<file path="src/rtl/dco_freq_ctrl.sv">
// DCO frequency control loop: counts DCO rising edges per clk_i window and steps freq_sel_o toward target_i.
// Define DCO_FREQ_CTRL_LOCK_HOLD_EN to freeze freq_sel_o while locked and deviation stays within 2*TOL.
module dco_freq_ctrl #(
   parameter int unsigned CTRL_WIDTH    = 5,
   parameter int unsigned CNT_WIDTH     = 16,
   parameter int unsigned WINDOW_CYCLES = 256,
   parameter int unsigned SETTLE_CYCLES = 16,
   parameter int unsigned TOL           = 2,
   parameter int unsigned LOCK_WINDOWS  = 4,
   parameter int unsigned FSEL_INIT     = 0
) (
   input  logic                  clk_i,
   input  logic                  rst_i,
   input  logic                  enable_i,
   input  logic                  dco_clk_i,
   input  logic [CNT_WIDTH-1:0]  target_i,
   output logic [CTRL_WIDTH-1:0] freq_sel_o,
   output logic                  dco_enable_o,
   output logic [CNT_WIDTH-1:0]  meas_count_o,
   output logic                  meas_valid_o,
   output logic                  locked_o
);
   localparam int unsigned EXT_W = CNT_WIDTH + 1;
   localparam int unsigned WIN_W = $clog2(WINDOW_CYCLES + 1);
   localparam int unsigned SET_W = $clog2(SETTLE_CYCLES + 1);
   localparam int unsigned LCK_W = $clog2(LOCK_WINDOWS + 1);

   localparam logic [CNT_WIDTH-1:0]  CNT_MAX   = {CNT_WIDTH{1'b1}};
   localparam logic [EXT_W-1:0]      CNT_MAX_X = {1'b0, CNT_MAX};
   localparam logic [EXT_W-1:0]      TOL_X     = EXT_W'(TOL);
   localparam logic [CTRL_WIDTH-1:0] FSEL_MAX  = {CTRL_WIDTH{1'b1}};
   localparam logic [CTRL_WIDTH-1:0] FSEL_RST  = CTRL_WIDTH'(FSEL_INIT);
   localparam logic [WIN_W-1:0]      WIN_LAST  = WIN_W'(WINDOW_CYCLES - 1);
   localparam logic [SET_W-1:0]      SET_LAST  = SET_W'(SETTLE_CYCLES - 1);
   localparam logic [LCK_W-1:0]      LCK_FULL  = LCK_W'(LOCK_WINDOWS);

   typedef enum logic [1:0] {
      ST_IDLE,
      ST_SETTLE,
      ST_MEASURE,
      ST_ADJUST
   } state_e;

   state_e                  state_q;
   logic                    sync1_q;
   logic                    sync2_q;
   logic                    dco_prev_q;
   logic                    edge_c;
   logic [SET_W-1:0]        settle_cnt_q;
   logic [WIN_W-1:0]        win_cnt_q;
   logic [CNT_WIDTH-1:0]    edge_cnt_q;
   logic [LCK_W-1:0]        lock_cnt_q;

   logic [EXT_W-1:0]        cnt_x;
   logic [EXT_W-1:0]        tgt_x;
   logic [EXT_W-1:0]        lo_x;
   logic [EXT_W-1:0]        hi_sum_x;
   logic [EXT_W-1:0]        hi_x;
   logic                    too_slow_c;
   logic                    too_fast_c;
   logic                    hold_c;
   logic                    step_c;
   logic [CTRL_WIDTH-1:0]   freq_sel_d;
   logic [LCK_W-1:0]        lock_cnt_d;
   logic                    locked_d;

   // Two-flop synchronizer plus one history flop for rising-edge detection
   always_ff @(posedge clk_i or posedge rst_i) begin
      if (rst_i) begin
         sync1_q    <= 1'b0;
         sync2_q    <= 1'b0;
         dco_prev_q <= 1'b0;
      end else begin
         sync1_q    <= dco_clk_i;
         sync2_q    <= sync1_q;
         dco_prev_q <= sync2_q;
      end
   end

   assign edge_c = sync2_q & ~dco_prev_q;

   // Tolerance bounds are formed one bit wider so neither clamp can wrap
   assign cnt_x      = {1'b0, edge_cnt_q};
   assign tgt_x      = {1'b0, target_i};
   assign lo_x       = (tgt_x >= TOL_X) ? (tgt_x - TOL_X) : '0;
   assign hi_sum_x   = tgt_x + TOL_X;
   assign hi_x       = (hi_sum_x > CNT_MAX_X) ? CNT_MAX_X : hi_sum_x;
   assign too_slow_c = (cnt_x < lo_x);
   assign too_fast_c = (cnt_x > hi_x);

`ifdef DCO_FREQ_CTRL_LOCK_HOLD_EN
   logic [EXT_W-1:0] dev_x;
   assign dev_x  = (cnt_x >= tgt_x) ? (cnt_x - tgt_x) : (tgt_x - cnt_x);
   assign hold_c = locked_o && (dev_x <= EXT_W'(2 * TOL));
`else
   assign hold_c = 1'b0;
`endif

   // Window decision applied in ADJUST: step the select word or advance the lock count
   always_comb begin
      freq_sel_d = freq_sel_o;
      lock_cnt_d = lock_cnt_q;
      locked_d   = locked_o;
      if (!hold_c) begin
         if (too_slow_c) begin
            if (freq_sel_o != FSEL_MAX) begin
               freq_sel_d = freq_sel_o + CTRL_WIDTH'(1);
            end
            lock_cnt_d = '0;
            locked_d   = 1'b0;
         end else if (too_fast_c) begin
            if (freq_sel_o != '0) begin
               freq_sel_d = freq_sel_o - CTRL_WIDTH'(1);
            end
            lock_cnt_d = '0;
            locked_d   = 1'b0;
         end else begin
            if (lock_cnt_q != LCK_FULL) begin
               lock_cnt_d = lock_cnt_q + LCK_W'(1);
            end
            locked_d = (lock_cnt_d == LCK_FULL);
         end
      end
   end

   assign step_c = (freq_sel_d != freq_sel_o);

   always_ff @(posedge clk_i or posedge rst_i) begin
      if (rst_i) begin
         state_q      <= ST_IDLE;
         freq_sel_o   <= FSEL_RST;
         dco_enable_o <= 1'b0;
         meas_count_o <= '0;
         meas_valid_o <= 1'b0;
         locked_o     <= 1'b0;
         settle_cnt_q <= '0;
         win_cnt_q    <= '0;
         edge_cnt_q   <= '0;
         lock_cnt_q   <= '0;
      end else begin
         meas_valid_o <= 1'b0;
         if (!enable_i) begin
            // Disable wins in every state; any partial window is dropped
            state_q      <= ST_IDLE;
            dco_enable_o <= 1'b0;
            locked_o     <= 1'b0;
            lock_cnt_q   <= '0;
            settle_cnt_q <= '0;
            win_cnt_q    <= '0;
            edge_cnt_q   <= '0;
         end else begin
            case (state_q)
               ST_IDLE: begin
                  state_q      <= ST_SETTLE;
                  dco_enable_o <= 1'b1;
                  settle_cnt_q <= '0;
               end
               ST_SETTLE: begin
                  if (settle_cnt_q == SET_LAST) begin
                     state_q    <= ST_MEASURE;
                     win_cnt_q  <= '0;
                     edge_cnt_q <= '0;
                  end else begin
                     settle_cnt_q <= settle_cnt_q + SET_W'(1);
                  end
               end
               ST_MEASURE: begin
                  if (edge_c && (edge_cnt_q != CNT_MAX)) begin
                     edge_cnt_q <= edge_cnt_q + CNT_WIDTH'(1);
                  end
                  if (win_cnt_q == WIN_LAST) begin
                     state_q <= ST_ADJUST;
                  end else begin
                     win_cnt_q <= win_cnt_q + WIN_W'(1);
                  end
               end
               ST_ADJUST: begin
                  meas_count_o <= edge_cnt_q;
                  meas_valid_o <= 1'b1;
                  freq_sel_o   <= freq_sel_d;
                  lock_cnt_q   <= lock_cnt_d;
                  locked_o     <= locked_d;
                  win_cnt_q    <= '0;
                  edge_cnt_q   <= '0;
                  settle_cnt_q <= '0;
                  state_q      <= step_c ? ST_SETTLE : ST_MEASURE;
               end
               default: begin
                  state_q <= ST_IDLE;
               end
            endcase
         end
      end
   end

endmodule

</file>
<file path="config.mk">
export PLATFORM = asap7
export DESIGN_NAME = dco_freq_ctrl
export DESIGN_NICKNAME = d
export VERILOG_FILES = /design/src/rtl/dco_freq_ctrl.sv
export SDC_FILE = /design/constraint.sdc
export NUM_CORES = 1
export LEC_CHECK = 0
export CORE_MARGIN = 1.5
export CORE_UTILIZATION = 44
export CORNER = TC
export DETAILED_ROUTE_END_ITERATION = 7
export DONT_BUFFER_PORTS = 1
export PLACE_DENSITY = 0.68
export SLEW_MARGIN = 10
export SYNTH_ARGS = -nofsm -noshare
export SYNTH_HDL_FRONTEND = slang
export SYNTH_SLANG_ARGS = --single-unit
</file>
<file path="constraint.sdc">
# times in ps, capacitances in fF
create_clock -name clk_i -period 1660 [get_ports clk_i]
set_input_delay 332 -clock clk_i [delete_from_list [all_inputs] [get_ports clk_i]]
set_output_delay 332 -clock clk_i [all_outputs]
set_load 1 [all_outputs]
</file>
<file path="asap7_excerpts/config.mk">
# Some lines of asap7/config.mk
# The design's config.mk overrides what is set with ?=.
export DONT_USE_CELLS          = *x1p*_ASAP7* *xp*_ASAP7*
export DONT_USE_CELLS          += SDF* ICG*
export IO_PLACER_H             ?= M4
export IO_PLACER_V             ?= M5
export PLACE_DENSITY ?= 0.60
export MIN_ROUTING_LAYER       ?= M2
export MIN_CLK_ROUTING_LAYER   ?= M4
export MAX_ROUTING_LAYER       ?= M7
</file>
<file path="asap7_excerpts/tech.lef">
# Some lines of asap7/lef/asap7_tech_1x_201209.lef
LAYER M1
  TYPE ROUTING ;
  DIRECTION VERTICAL ;
  PITCH 0.036 ;
  WIDTH 0.018 ;
END M1
LAYER M2
  TYPE ROUTING ;
  DIRECTION HORIZONTAL ;
  WIDTH 0.018 ;
  PITCH 0.045 0.036 ;
END M2
LAYER M3
  TYPE ROUTING ;
  DIRECTION VERTICAL ;
  PITCH 0.036 ;
  WIDTH 0.018 ;
END M3
LAYER M4
  TYPE ROUTING ;
  DIRECTION HORIZONTAL ;
  PITCH 0.048 ;
  WIDTH 0.024 ;
END M4
LAYER M5
  TYPE ROUTING ;
  DIRECTION VERTICAL ;
  PITCH 0.048 ;
  WIDTH 0.024 ;
END M5
LAYER M6
  TYPE ROUTING ;
  DIRECTION HORIZONTAL ;
  PITCH 0.064 ;
  WIDTH 0.032 ;
END M6
LAYER M7
  TYPE ROUTING ;
  DIRECTION VERTICAL ;
  PITCH 0.064 ;
  WIDTH 0.032 ;
  TYPE ROUTING ;
  DIRECTION VERTICAL ;
END M7
# Some lines of asap7/lef/asap7sc7p5t_28_R_1x_220121a.lef
SITE asap7sc7p5t
  CLASS CORE ;
  SIZE 0.054 BY 0.270 ;
END asap7sc7p5t
</file>
<file path="asap7_excerpts/setRC.tcl">
# Some lines of asap7/setRC.tcl
# Resistance in kohm and capacitance in fF, per um of wire. Final timing uses extracted values instead.
set_layer_rc -layer M2 -resistance 4.62311E-02 -capacitance 1.84542E-01
set_layer_rc -layer M3 -resistance 3.63251E-02 -capacitance 1.53955E-01
set_layer_rc -layer M4 -resistance 2.03083E-02 -capacitance 1.89434E-01
set_layer_rc -layer M5 -resistance 1.93005E-02 -capacitance 1.71593E-01
set_layer_rc -layer M6 -resistance 1.18619E-02 -capacitance 1.76146E-01
set_layer_rc -layer M7 -resistance 1.25311E-02 -capacitance 1.47030E-01
set_wire_rc -signal -resistance 3.23151E-02 -capacitance 1.73323E-01
set_wire_rc -clock -resistance 5.13971E-02 -capacitance 1.44549E-01
</file>
<file path="asap7_excerpts/cells.lib">
/* An excerpt, not the whole library; the values are those that the flow read. It holds, for a
   selection of cell families, the type with the most instances after synthesis (run 1). It also
   covers part of the worst setup path after layout (run 1). Some of that path's arcs have their
   delay table, in full. Where several tables fit an arc's edges, the slowest sets its delay; tables
   that set no delay on this path are left out. All files have the units and conditions of the
   first. Everything else is left out. */
/* asap7/lib/NLDM/asap7sc7p5t_AO_RVT_TT_nldm_211120.lib.gz */
library (asap7sc7p5t_AO_RVT_TT_nldm_211120) {
  delay_model : table_lookup;
  capacitive_load_unit (1,ff);
  leakage_power_unit : "1pW";
  time_unit : "1ps";
  voltage_unit : "1V";
  nom_temperature : 25;
  nom_voltage : 0.7;
  operating_conditions (PVT_0P7V_25C) {
    process : 1;
    temperature : 25;
    voltage : 0.7;
  }
  lu_table_template (delay_template_7x7_x1) {
    variable_1 : input_net_transition;
    variable_2 : total_output_net_capacitance;
  }
  cell (AO21x1_ASAP7_75t_R) {
    area : 0.08748;
    leakage_power () {
      value : 121.333;
    }
    pin (Y) {
      direction : output;
      function : "(A1 * A2) + (B)";
    }
    pin (A1) {
      direction : input;
      capacitance : 0.556025;
      rise_capacitance : 0.556025;
      fall_capacitance : 0.547479;
    }
    pin (A2) {
      direction : input;
      capacitance : 0.57002;
      rise_capacitance : 0.57002;
      fall_capacitance : 0.56961;
    }
    pin (B) {
      direction : input;
      capacitance : 0.570737;
      rise_capacitance : 0.56451;
      fall_capacitance : 0.570737;
    }
  }
  cell (AOI221x1_ASAP7_75t_R) {
    area : 0.20412;
    pin (Y) {
      direction : output;
      function : "(!A1 * !B1 * !C) + (!A1 * !B2 * !C) + (!A2 * !B1 * !C) + (!A2 * !B2 * !C)";
      timing () {
        related_pin : "C";
        timing_sense : negative_unate;
        timing_type : combinational;
        when : "(A1 * !A2 * B1 * !B2)";
        cell_fall (delay_template_7x7_x1) {
          index_1 ("5, 10, 20, 40, 80, 160, 320");
          index_2 ("0.72, 1.44, 2.88, 5.76, 11.52, 23.04, 46.08");
          values ( \
            "10.0843, 13.8616, 21.1885, 35.474, 63.5277, 119.494, 231.369", \
            "11.7023, 15.6095, 22.888, 37.2235, 65.2128, 121.203, 233.099", \
            "15.0035, 18.9365, 26.2954, 40.6007, 68.7772, 124.693, 236.468", \
            "19.8569, 25.0892, 33.3513, 47.5374, 75.7644, 131.77, 243.426", \
            "26.7446, 33.8096, 44.9848, 62.0081, 90.3277, 146.04, 256.929", \
            "36.8691, 45.8891, 60.9719, 83.9675, 118.439, 175.481, 286.707", \
            "51.3041, 63.4693, 83.0374, 114.255, 161.469, 231.773, 344.936" \
          );
        }
      }
    }
    pin (A1) {
      direction : input;
      capacitance : 0.882277;
      rise_capacitance : 0.86557;
      fall_capacitance : 0.882277;
    }
    pin (A2) {
      direction : input;
      capacitance : 0.835462;
      rise_capacitance : 0.826787;
      fall_capacitance : 0.835462;
    }
    pin (B1) {
      direction : input;
      capacitance : 0.88196;
      rise_capacitance : 0.869518;
      fall_capacitance : 0.88196;
    }
    pin (B2) {
      direction : input;
      capacitance : 0.841105;
      rise_capacitance : 0.8349;
      fall_capacitance : 0.841105;
    }
    pin (C) {
      direction : input;
      capacitance : 0.869254;
      rise_capacitance : 0.869254;
      fall_capacitance : 0.868518;
    }
  }
}
/* asap7/lib/NLDM/asap7sc7p5t_INVBUF_RVT_TT_nldm_220122.lib.gz */
library (asap7sc7p5t_INVBUF_RVT_TT_nldm_211120) {
  cell (INVx1_ASAP7_75t_R) {
    area : 0.04374;
    leakage_power () {
      value : 51.1588;
    }
    pin (Y) {
      direction : output;
      function : "!A";
    }
    pin (A) {
      direction : input;
      capacitance : 0.619928;
      rise_capacitance : 0.619928;
      fall_capacitance : 0.619647;
    }
  }
}
/* asap7/lib/NLDM/asap7sc7p5t_OA_RVT_TT_nldm_211120.lib.gz */
library (asap7sc7p5t_OA_RVT_TT_nldm_211120) {
  lu_table_template (delay_template_7x7_x1) {
    variable_1 : input_net_transition;
    variable_2 : total_output_net_capacitance;
  }
  cell (OA211x2_ASAP7_75t_R) {
    area : 0.11664;
    pin (Y) {
      direction : output;
      function : "(A1 * B * C) + (A2 * B * C)";
      timing () {
        related_pin : "A2";
        timing_sense : positive_unate;
        timing_type : combinational;
        cell_fall (delay_template_7x7_x1) {
          index_1 ("5, 10, 20, 40, 80, 160, 320");
          index_2 ("1.44, 2.88, 5.76, 11.52, 23.04, 46.08, 92.16");
          values ( \
            "31.5578, 35.5282, 41.8861, 52.5695, 72.0952, 109.872, 184.95", \
            "32.887, 36.8456, 43.1907, 53.945, 73.4635, 111.245, 186.321", \
            "35.7935, 39.7477, 46.1009, 56.8596, 76.3913, 114.163, 189.254", \
            "42.454, 46.3592, 52.7151, 63.1819, 82.8913, 120.75, 195.743", \
            "53.2941, 57.3994, 63.9327, 74.7721, 94.315, 132.015, 206.982", \
            "68.507, 72.948, 79.8174, 90.9587, 110.754, 148.618, 223.711", \
            "90.3945, 95.163, 102.684, 114.278, 134.36, 172.45, 247.637" \
          );
        }
      }
    }
    pin (A1) {
      direction : input;
      capacitance : 0.488092;
      rise_capacitance : 0.483123;
      fall_capacitance : 0.488092;
    }
    pin (A2) {
      direction : input;
      capacitance : 0.516908;
      rise_capacitance : 0.516651;
      fall_capacitance : 0.516908;
    }
    pin (B) {
      direction : input;
      capacitance : 0.393812;
      rise_capacitance : 0.393812;
      fall_capacitance : 0.387549;
    }
    pin (C) {
      direction : input;
      capacitance : 0.404454;
      rise_capacitance : 0.404454;
      fall_capacitance : 0.395856;
    }
  }
  cell (OA21x2_ASAP7_75t_R) {
    area : 0.10206;
    leakage_power () {
      value : 177.822;
    }
    pin (Y) {
      direction : output;
      function : "(A1 * B) + (A2 * B)";
    }
    pin (A1) {
      direction : input;
      capacitance : 0.554684;
      rise_capacitance : 0.547145;
      fall_capacitance : 0.554684;
    }
    pin (A2) {
      direction : input;
      capacitance : 0.584891;
      rise_capacitance : 0.583924;
      fall_capacitance : 0.584891;
    }
    pin (B) {
      direction : input;
      capacitance : 0.572654;
      rise_capacitance : 0.572654;
      fall_capacitance : 0.565111;
    }
  }
}
/* asap7/lib/NLDM/asap7sc7p5t_SEQ_RVT_TT_nldm_220123.lib */
library (asap7sc7p5t_SEQ_RVT_TT_nldm_220123) {
  cell (DFFASRHQNx1_ASAP7_75t_R) {
    area : 0.37908;
    leakage_power () {
      value : 288.555;
    }
    pin (QN) {
      direction : output;
      function : "IQN";
    }
    pin (CLK) {
      direction : input;
      capacitance : 0.462899;
      rise_capacitance : 0.462899;
      fall_capacitance : 0.461096;
    }
    pin (D) {
      direction : input;
      capacitance : 0.561679;
      rise_capacitance : 0.561679;
      fall_capacitance : 0.558755;
    }
    pin (RESETN) {
      direction : input;
      capacitance : 0.73979;
      rise_capacitance : 0.73979;
      fall_capacitance : 0.737324;
    }
    pin (SETN) {
      direction : input;
      capacitance : 1.07945;
      rise_capacitance : 1.07724;
      fall_capacitance : 1.07945;
    }
    ff (IQN,IQNN) {
      clear : "!SETN";
      clocked_on : "CLK";
      next_state : "!D";
      preset : "!RESETN";
    }
  }
}
/* asap7/lib/NLDM/asap7sc7p5t_SIMPLE_RVT_TT_nldm_211120.lib.gz */
library (asap7sc7p5t_SIMPLE_RVT_TT_nldm_211120) {
  lu_table_template (delay_template_7x7_x1) {
    variable_1 : input_net_transition;
    variable_2 : total_output_net_capacitance;
  }
  cell (AND5x1_ASAP7_75t_R) {
    area : 0.11664;
    pin (Y) {
      direction : output;
      function : "(A * B * C * D * E)";
      timing () {
        related_pin : "C";
        timing_sense : positive_unate;
        timing_type : combinational;
        cell_rise (delay_template_7x7_x1) {
          index_1 ("5, 10, 20, 40, 80, 160, 320");
          index_2 ("5.76, 11.52, 23.04, 46.08, 92.16, 184.32, 368.64");
          values ( \
            "59.0264, 82.5559, 128.22, 219.086, 400.656, 763.605, 1489.53", \
            "60.15, 83.6899, 129.354, 220.21, 401.786, 764.723, 1490.66", \
            "62.0912, 85.6268, 131.294, 222.153, 403.737, 766.812, 1492.61", \
            "65.6967, 89.2544, 134.928, 225.783, 407.372, 770.448, 1496.25", \
            "71.9429, 95.6734, 141.4, 232.275, 413.845, 776.784, 1502.72", \
            "81.0108, 104.961, 150.997, 241.989, 423.517, 786.554, 1512.4", \
            "93.1115, 117.179, 163.246, 254.688, 436.609, 799.393, 1525.24" \
          );
        }
      }
    }
    pin (A) {
      direction : input;
      capacitance : 0.515454;
      rise_capacitance : 0.513543;
      fall_capacitance : 0.515454;
    }
    pin (B) {
      direction : input;
      capacitance : 0.467662;
      rise_capacitance : 0.467662;
      fall_capacitance : 0.45698;
    }
    pin (C) {
      direction : input;
      capacitance : 0.466734;
      rise_capacitance : 0.466734;
      fall_capacitance : 0.454886;
    }
    pin (D) {
      direction : input;
      capacitance : 0.468173;
      rise_capacitance : 0.468173;
      fall_capacitance : 0.455267;
    }
    pin (E) {
      direction : input;
      capacitance : 0.505024;
      rise_capacitance : 0.505024;
      fall_capacitance : 0.491115;
    }
  }
}
</file>
# The excerpt's cells in the synthesized netlist (run 1)
[synth_cell_usage]
columns = ["cell_type", "count", "total_area_um2"]
rows = [
  ["INVx1", 69, 3.018],
  ["DFFASRHQNx1", 62, 23.503],
  ["OA21x2", 55, 5.613],
  ["AO21x1", 42, 3.674],
  ["OA211x2", 20, 2.333],
  ["AND5x1", 4, 0.467],
  ["AOI221x1", 2, 0.408],
  ["other types (45)", 368, 40.707],
  ["total", 622, 79.723],
]

# Slew, load and delay along the final worst setup path (run 1)
# With extracted wires. A load is pins plus wire; the timer also models wire resistance, so a delay can differ from the table's value at that load.
[layout_launch]
kind = "input to register"
port_arrival_ps = 332.0
[layout_path_arcs]
columns = ["cell_type", "pins", "edges", "wire_delay_in_ps", "in_slew_ps", "fanout", "load_fF", "arc_delay_ps"]
rows = [
  ["AND5x2", "E -> Y", "rise -> rise", 0.4, 1.3, 16, 14.45, 65.8],
  ["AND5x1", "C -> Y", "rise -> rise", 3.9, 77.6, 10, 9.64, 87.0],
  ["AOI221x1", "C -> Y", "rise -> fall", 1.0, 97.3, 2, 1.94, 40.6],
  ["OA31x2", "B1 -> Y", "fall -> fall", 0.1, 57.1, 1, 0.68, 42.3],
  ["OA211x2", "A2 -> Y", "fall -> fall", 0.1, 11.9, 2, 1.10, 32.5],
  ["AND5x1", "D -> Y", "fall -> fall", 0.1, 14.1, 2, 1.83, 29.0],
  ["AOI21x1", "B -> Y", "fall -> rise", 0.1, 16.8, 8, 8.26, 42.3],
  ["NOR3x1", "C -> Y", "rise -> fall", 2.6, 81.5, 6, 3.59, 45.9],
  ["OA211x2", "C -> Y", "fall -> fall", 0.2, 48.5, 1, 0.58, 50.4],
  ["AO221x2", "C -> Y", "fall -> fall", 0.0, 12.8, 1, 0.71, 35.7],
]
[layout_capture]
t_arrival_ps = 812.0
t_required_ps = 1713.7
slack_ps = 901.7

==> results.md, run 1 <==
* GRT M4 Usage at 2.05%
* Slew Limit Headroom at 40.8%
* Yosys cell types at 52
* First-pass GRT wire length at 2.43 mm
* Post-Route Setup TNS at 0 ps
* MaxCap Viol Count at 0
* Flop pwr share at 40.6%
* Area delta synth->final at 4.12%
* Post-Syn Instances at 622
* CTS tree: done
* Clk pwr share at 25.0%
* Cell Pwr Density at 1670 nW/um2
* Setup CP Type: input port to flip-flop
* Leak pwr at 59.5 nW
* Slew Limit Fails at 0
* GPL Wtd Cong at 0.563
* Final ANT Viol Nets at 0
* Worst vdd ir at 0.000495 V
* Vias at 5,690
* Share of synthesized registers carrying an async set or reset at 100%
* Post CTS Setup Buffer Count at 0
* Routing usage on M2 at 15.2%
* Outcome: complete, no violations
* Post-DP HPWL at 1.14 mm
* Switch share at 34.7%
* CP Capture Type: flip-flop
* Netlist Area Pre-Place at 79.7 um2
* Hold violation total from the final report at 0
* Worst-path cell chain: AND5x2, AND5x1, AOI221x1, OA31x2, OA211x2, AND5x1, AOI21x1, NOR3x1, OA211x2, AO221x2
* Clk_skew at 4.20 ps
* CP bufs+invs at 0
* DRT Wirelength at 1.46 mm
* GRT M3 Usage at 13.6%
* PostCTS Resize Cnt at 0
* Worst-Skew Late Latency at 61 ps
* Num CTS Buffers at 9
* Die ar. at 271 um2
* Port bufs at 0
* Top_reg_cell synth: DFFASRHQNx1
* RSZ-0062 raised after global routing: no
* Sw power at 48.1 uW
* Fin crit share at 45.7%
* Final setup vio count at 0
* Overall global routing resource usage at 6.71%
* Worst Path Required at 1714 ps
* Synth area leaders: DFFASRHQNx1 (29%), OA21x2 (7.0%), AO21x1 (4.6%), NAND2x1 (4.0%), OAI21x1 (4.0%)
* Flops & latches, synth at 62
* Post-CTS Hold Fix Bufs at 0
* CP arrival at 812 ps
* Sink Count at 62
* Area fraction of the dominant cell type after synthesis at 29.5%
* GRT overflow at 0
* Routed length per placed instance at 1.94 um
* Peak fanout along the critical path at 16
* Drt pass-1 iters at 6
* CP max stage delay at 87 ps
* Htree depth at 3
* Die X at 16.5 um
* Initial DRC Count at 171
* Initial Utilization at 44.8%
* HP Class: flip-flop to flip-flop
* Post-synth top cells: INVx1 (69), DFFASRHQNx1 (62), OA21x2 (55)
* Die Height at 16.5 um
* Number of fill cells at 922
* Min Tclk post-route at 758 ps
* F_max at 1320 MHz
* DR DRC count at 0
* Vias in the first global route at 5,173
* Worst path top cell family by delay: compound AO/OA/AOI/OAI gates
* Synth warnings at 1
* Gate power share at 34.4%
* Clock tree buffer depth at 2
* Vias per inst at 7.54
* Slowest CP cell: AND5x1
* Largest net degree at the start of global routing at 63
* I/O Pins at 44
* Final hold slack at 47.5 ps
* Diode count at 0
* Share of layout cells above drive strength 1 at 29.5%
* Startpoint Class: input port
* Nets at 672
* Slew of the pin with the lowest slew margin at 190 ps
* Clock Tree Root: BUFx4
* Busiest grt layer: M2
* Avg Inst Size Synth at 0.128 um2
* Clk pin slew, worst setup/hold paths at 21 ps
* Post-synthesis sequential area ratio at 29.5%
* Internal power at 90.4 uW
* Yosys top cell by area: DFFASRHQNx1
* Core area at 178 um2
* Most frequent cell after synthesis: INVx1
* Rows at 49
## power groups by stage
stage          Sequential (mW)  Clock, mW  Combinational [mW]
6_report                0.0563     0.0346              0.0476
4_1_cts                 0.0563     0.0350              0.0481
3_3_place_gp            0.0572          0              0.0472
2_1_floorplan           0.0541          0              0.0485
5_1_grt                 0.0571     0.0365              0.0505
3_5_place_dp            0.0573          0              0.0481
## placed cells by master (no fill, tap or decap), types with 6 or more instances in the layout
cell type | synthesis | final
DFFASRHQNx1 | 62 | 62
AND2x2 | 27 | 27
TIEHIx1 | 1 | 62
NOR3x1 | 6 | 6
OA21x2 | 55 | 55
NAND2x1 | 36 | 36
OAI21x1 | 27 | 27
INVx1 | 69 | 68
NAND3x1 | 6 | 6
OA211x2 | 20 | 20
OR2x2 | 22 | 22
NOR2x1 | 27 | 27
AND3x1 | 24 | 24
AOI21x1 | 12 | 12
AOI22x1 | 6 | 6
BUFx4 | 0 | 9
AO21x1 | 42 | 42
AOI211x1 | 6 | 6
AO32x1 | 9 | 9
OR4x1 | 12 | 12
XNOR2x2 | 12 | 12
OR3x1 | 33 | 33
## routing by layer
metal / wire length (um) / vias to the layer above / part of all wire [%]
M6: 0 / 0 / 0
M1: - / 2194 / -
M2: 571 / 3165 / 39
M4: 132 / 33 / 9.0
M7: 0 / - / 0
M3: 728 / 298 / 50
M5: 31 / 0 / 2.1
## final timing paths
kind	slack [ps]	startpoint	depth (start not counted)	end
setup / recovery	902	target_i[5]	10	lock_cnt_q[2]
hold / removal	47	sync1_q	1	sync2_q
setup reg to reg	1113	edge_cnt_q[3]	11	edge_cnt_q[8]
hold reg to reg	47	sync1_q	1	sync2_q
max in group asynchronous	1310	rst_i	2	freq_sel_o[0]
min in group asynchronous	299	rst_i	2	settle_cnt_q[4]
## kinds of logic (layout without fill, tap and decap cells)
group | count (synthesis) | count (layout) | synth area share [%]
AND/OR/NAND/NOR | 219 | 219 | 27.2
flip-flops | 62 | 62 | 29.5
XOR/XNOR | 18 | 18 | 3.64
buffers and inverters | 113 | 87 | 9.18
AO/OA/AOI/OAI | 206 | 206 | 30.0
other | 1 | 62 | 0.0549
adder cells (fa/ha/maj) | 3 | 3 | 0.494
## per-stage QoR
step	total power [mW]	cells	setup WS, ps	util [%]	area, um2
after CTS	0.139	755	910	46.7	83.0
after global placement	0.104	739	855	45.6	81.1
after global routing	0.144	755	898	46.7	83.0
after floorplan	0.103	683	888	-	82.4
after detailed placement	0.105	739	847	45.6	81.1
final	0.139	755	902	46.7	83.0
## sequential cells by signal, indices dropped and copies added, names as in the netlist
signal,flops
sync1_q,1
sync2_q,1
state_q,2
edge_cnt_q,16
meas_valid_o,1
locked_o,1
win_cnt_q,9
dco_enable_o,1
settle_cnt_q,5
meas_count_o,16
lock_cnt_q,3
freq_sel_o,5
dco_prev_q,1
## area by class of cell
class | count | area, um2 | share of cell area, %
multi-input combinational | 446 | 48.9 | 58.9
sequential | 62 | 23.5 | 28.3
inverter | 69 | 3.03 | 3.65
tap | 98 | 2.86 | 3.44
tie | 62 | 2.71 | 3.27
clock buffer | 14 | 1.72 | 2.07
timing repair buffer | 2 | 0.175 | 0.211
clock inverter | 2 | 0.146 | 0.176
## worst register-to-register path: cells and delay by family (launching register included)
family	cells	stage delay (ps)
compound gates	2	51
flops	1	98
simple gates	9	379
Note: power is estimated with default switching activity, not from simulation.
==> run 2: changes to the inputs <==
==> constraint.sdc (replaced) <==
# times in ps, capacitances in fF
create_clock -name clk_i -period 750 [get_ports clk_i]
set_input_delay 150 -clock clk_i [delete_from_list [all_inputs] [get_ports clk_i]]
set_output_delay 150 -clock clk_i [all_outputs]
set_load 1 [all_outputs]
==> run 2 against run 1 <==
  * Clock skew hardly changed
  * Flip-flop and latch count stayed put
  * Clock power is 130% higher
  * Via count is 2.0% lower
  * First-iteration DRC count is 17% higher
  * Critical path depth stayed put
  * Combinational power is 120% higher
  * Die area stayed put
  * Global-route usage hardly changed
  * Sequential power is 120% higher
  * Worst hold slack worse by 0.45 ps
  * Count of clock-buffer cells in the layout is 1 lower
  * Critical path type unchanged
  * Highest routed layer unchanged
==> results.md, run 2 (synthesis gave the netlist of run 1 again) <==
* Nets at 672 (unchanged)
* Sink Count at 62 (unchanged)
* Clk_skew at 4.25 ps (was 4.20 ps)
* Worst vdd ir at 0.00113 V (was 0.000495 V)
* PostCTS Resize Cnt at 0 (unchanged)
* R2r endpoint: edge_cnt_q[8] (unchanged)
* DRT Wirelength at 1.47 mm (was 1.46 mm)
* Final instance area at 83.1 um2 (was 83.0 um2)
* Vias per inst at 7.38 (was 7.54)
* Vias at 5,575 (was 5,690)
* R2R Setup Slk at 202 ps (was 1113 ps)
* Min Tclk post-route at 575 ps
* Leak pwr at 59.7 nW (was 59.5 nW)
* DR WL M3 at 729 um (was 728 um)
* Die Height at 16.5 um (unchanged)
* CP bufs+invs at 0 (unchanged)
* Worst Path Required at 804 ps (was 1714 ps)
* Initial DRC Count at 200 (was 171)
* Post-CTS Hold Fix Bufs at 0 (unchanged)
* Area after DPL at 81.1 um2 (unchanged)
* Cell Pwr Density at 3740 nW/um2 (was 1670 nW/um2)
* WL M2 at 594 um (was 571 um)
* CP arrival at 629 ps (was 812 ps)
* Slowest CP cell: AND5x1 (unchanged)
* Slew of the pin with the lowest slew margin at 193 ps (was 190 ps)
* Setup CP Type: input port to flip-flop (unchanged)
* Routed length per placed instance at 1.94 um (about the same)
* Final ANT Viol Nets at 0 (unchanged)
* Clock Tree Root: BUFx4 (unchanged)
* HP Class: flip-flop to flip-flop (unchanged)
* Drt pass-1 iters at 4 (was 6)
* Peak fanout along the critical path at 16 (unchanged)
* Worst-path cell chain: AND5x2, AND5x1, AOI221x1, OA31x2, OA211x2, AND5x1, AOI21x1, NOR3x1, OA211x2, AO221x2 (unchanged)
* R2R depth at 11 (unchanged)
* Overall global routing resource usage at 6.66% (was 6.71%)
* RSZ-0062 raised after global routing: no (unchanged)
* DR DRC count at 0 (unchanged)
* Clk pin slew, worst setup/hold paths at 22 ps (was 21 ps)
* Largest net degree at the start of global routing at 63 (unchanged)
* Top Registers: edge_cnt_q (16), meas_count_o (16), win_cnt_q (9) (unchanged)
* Slew Limit Headroom at 39.7% (was 40.8%)
* Die X at 16.5 um (unchanged)
* CP startpoint: target_i[5] (unchanged)
* Worst reg2reg startpoint: edge_cnt_q[3] (unchanged)
* GPL Wtd Cong at 0.562 (was 0.563)
* Area delta synth->final at 4.24% (was 4.12%)
* Initial Utilization at 44.8% (unchanged)
* Post CTS Setup Buffer Count at 0 (unchanged)
* CTS tree: done (unchanged)
* Worst path top cell family by delay: compound AO/OA/AOI/OAI gates (unchanged)
* F_max at 1740 MHz
* Final setup vio count at 0 (unchanged)
* Place WS at 119 ps (was 847 ps)
* Htree depth at 3 (unchanged)
* Most common cell after layout, fill and taps aside: INVx1 (unchanged)
* Worst-Skew Late Latency at 62 ps (was 61 ps)
* CP max stage delay at 86 ps (was 87 ps)
* Vias in the first global route at 5,084 (was 5,173)
* Min setup slack post-route at 175 ps (was 902 ps)
* Clock tree buffer depth at 2 (unchanged)
* Post-DP HPWL at 1.14 mm (about the same)
* Hold violation total from the final report at 0 (unchanged)
* Diode count at 0 (unchanged)
* Final hold slack at 47.0 ps (was 47.5 ps)
* Total power at 311 uW (was 139 uW)
* Core area at 178 um2 (unchanged)
* Port bufs at 0 (unchanged)
* Startpoint Class: input port (unchanged)
* MaxCap Viol Count at 0 (unchanged)
* CP Capture Type: flip-flop (unchanged)
* First-pass GRT wire length at 2.39 mm (was 2.43 mm)
* I/O Pins at 44 (unchanged)
* Rows at 49 (unchanged)
* Most frequent cells in the layout: INVx1 (68), DFFASRHQNx1 (62), TIEHIx1 (62) (unchanged)
* GRT overflow at 0 (unchanged)
* CP endpoint: lock_cnt_q[2] (unchanged)
* Num CTS Buffers at 9 (unchanged)
* Slew Limit Fails at 0 (unchanged)
* Share of layout cells above drive strength 1 at 29.5% (unchanged)
* DR top layer: M5 (unchanged)
* Post-Route Setup TNS at 0 ps (unchanged)
* M4 Wirelength at 109 um (was 132 um)
* Fin crit share at 76.7%
* Worst path depth at 10 (unchanged)
* Die ar. at 271 um2 (unchanged)
* Outcome: complete, no violations (unchanged)
==> run 2: final cells by class <==
type	instances	area, um2
Clock buffer	13	1.71
Clock inverter	3	0.262
Inverter	69	3.03
Sequential cell	62	23.5
Tap cell	98	2.86
Fill cell	884	94.8
Tie cell	62	2.71
Timing Repair Buffer	2	0.175
Multi-Input combinational cell	446	48.9
==> run 2: where the power goes <==
group          total (mW)  switching [mW]  internal, mW
logic               0.105          0.0531        0.0524
clock network      0.0808          0.0363        0.0445
registers           0.125          0.0197         0.105
total               0.311           0.109         0.202
==> run 2: how the worst min path moves through the flow <==
stage / cells after the start / start / to / slack [ps]
global placement: 1 / sync1_q / sync2_q / 48
global route: 1 / sync1_q / sync2_q / 49
floorplan: 1 / sync1_q / sync2_q / 47
CTS: 1 / sync1_q / sync2_q / 48
detailed placement: 1 / sync1_q / sync2_q / 48
finish: 1 / sync1_q / sync2_q / 47
==> run 2: metrics by stage <==
step	util, %	cells
final	46.7	755
after global routing	46.7	755
after CTS	46.7	755
after detailed placement	45.6	739
after global placement	45.6	739
after floorplan	-	683
==> run 2: routing by layer <==
layer | vias up | global-route usage [%]
M6 | 0 | 0
M3 | 239 | 13.5
M1 | 2194 | -
M5 | 0 | 1.68
M7 | - | 0
M2 | 3114 | 15.6
M4 | 28 | 1.66
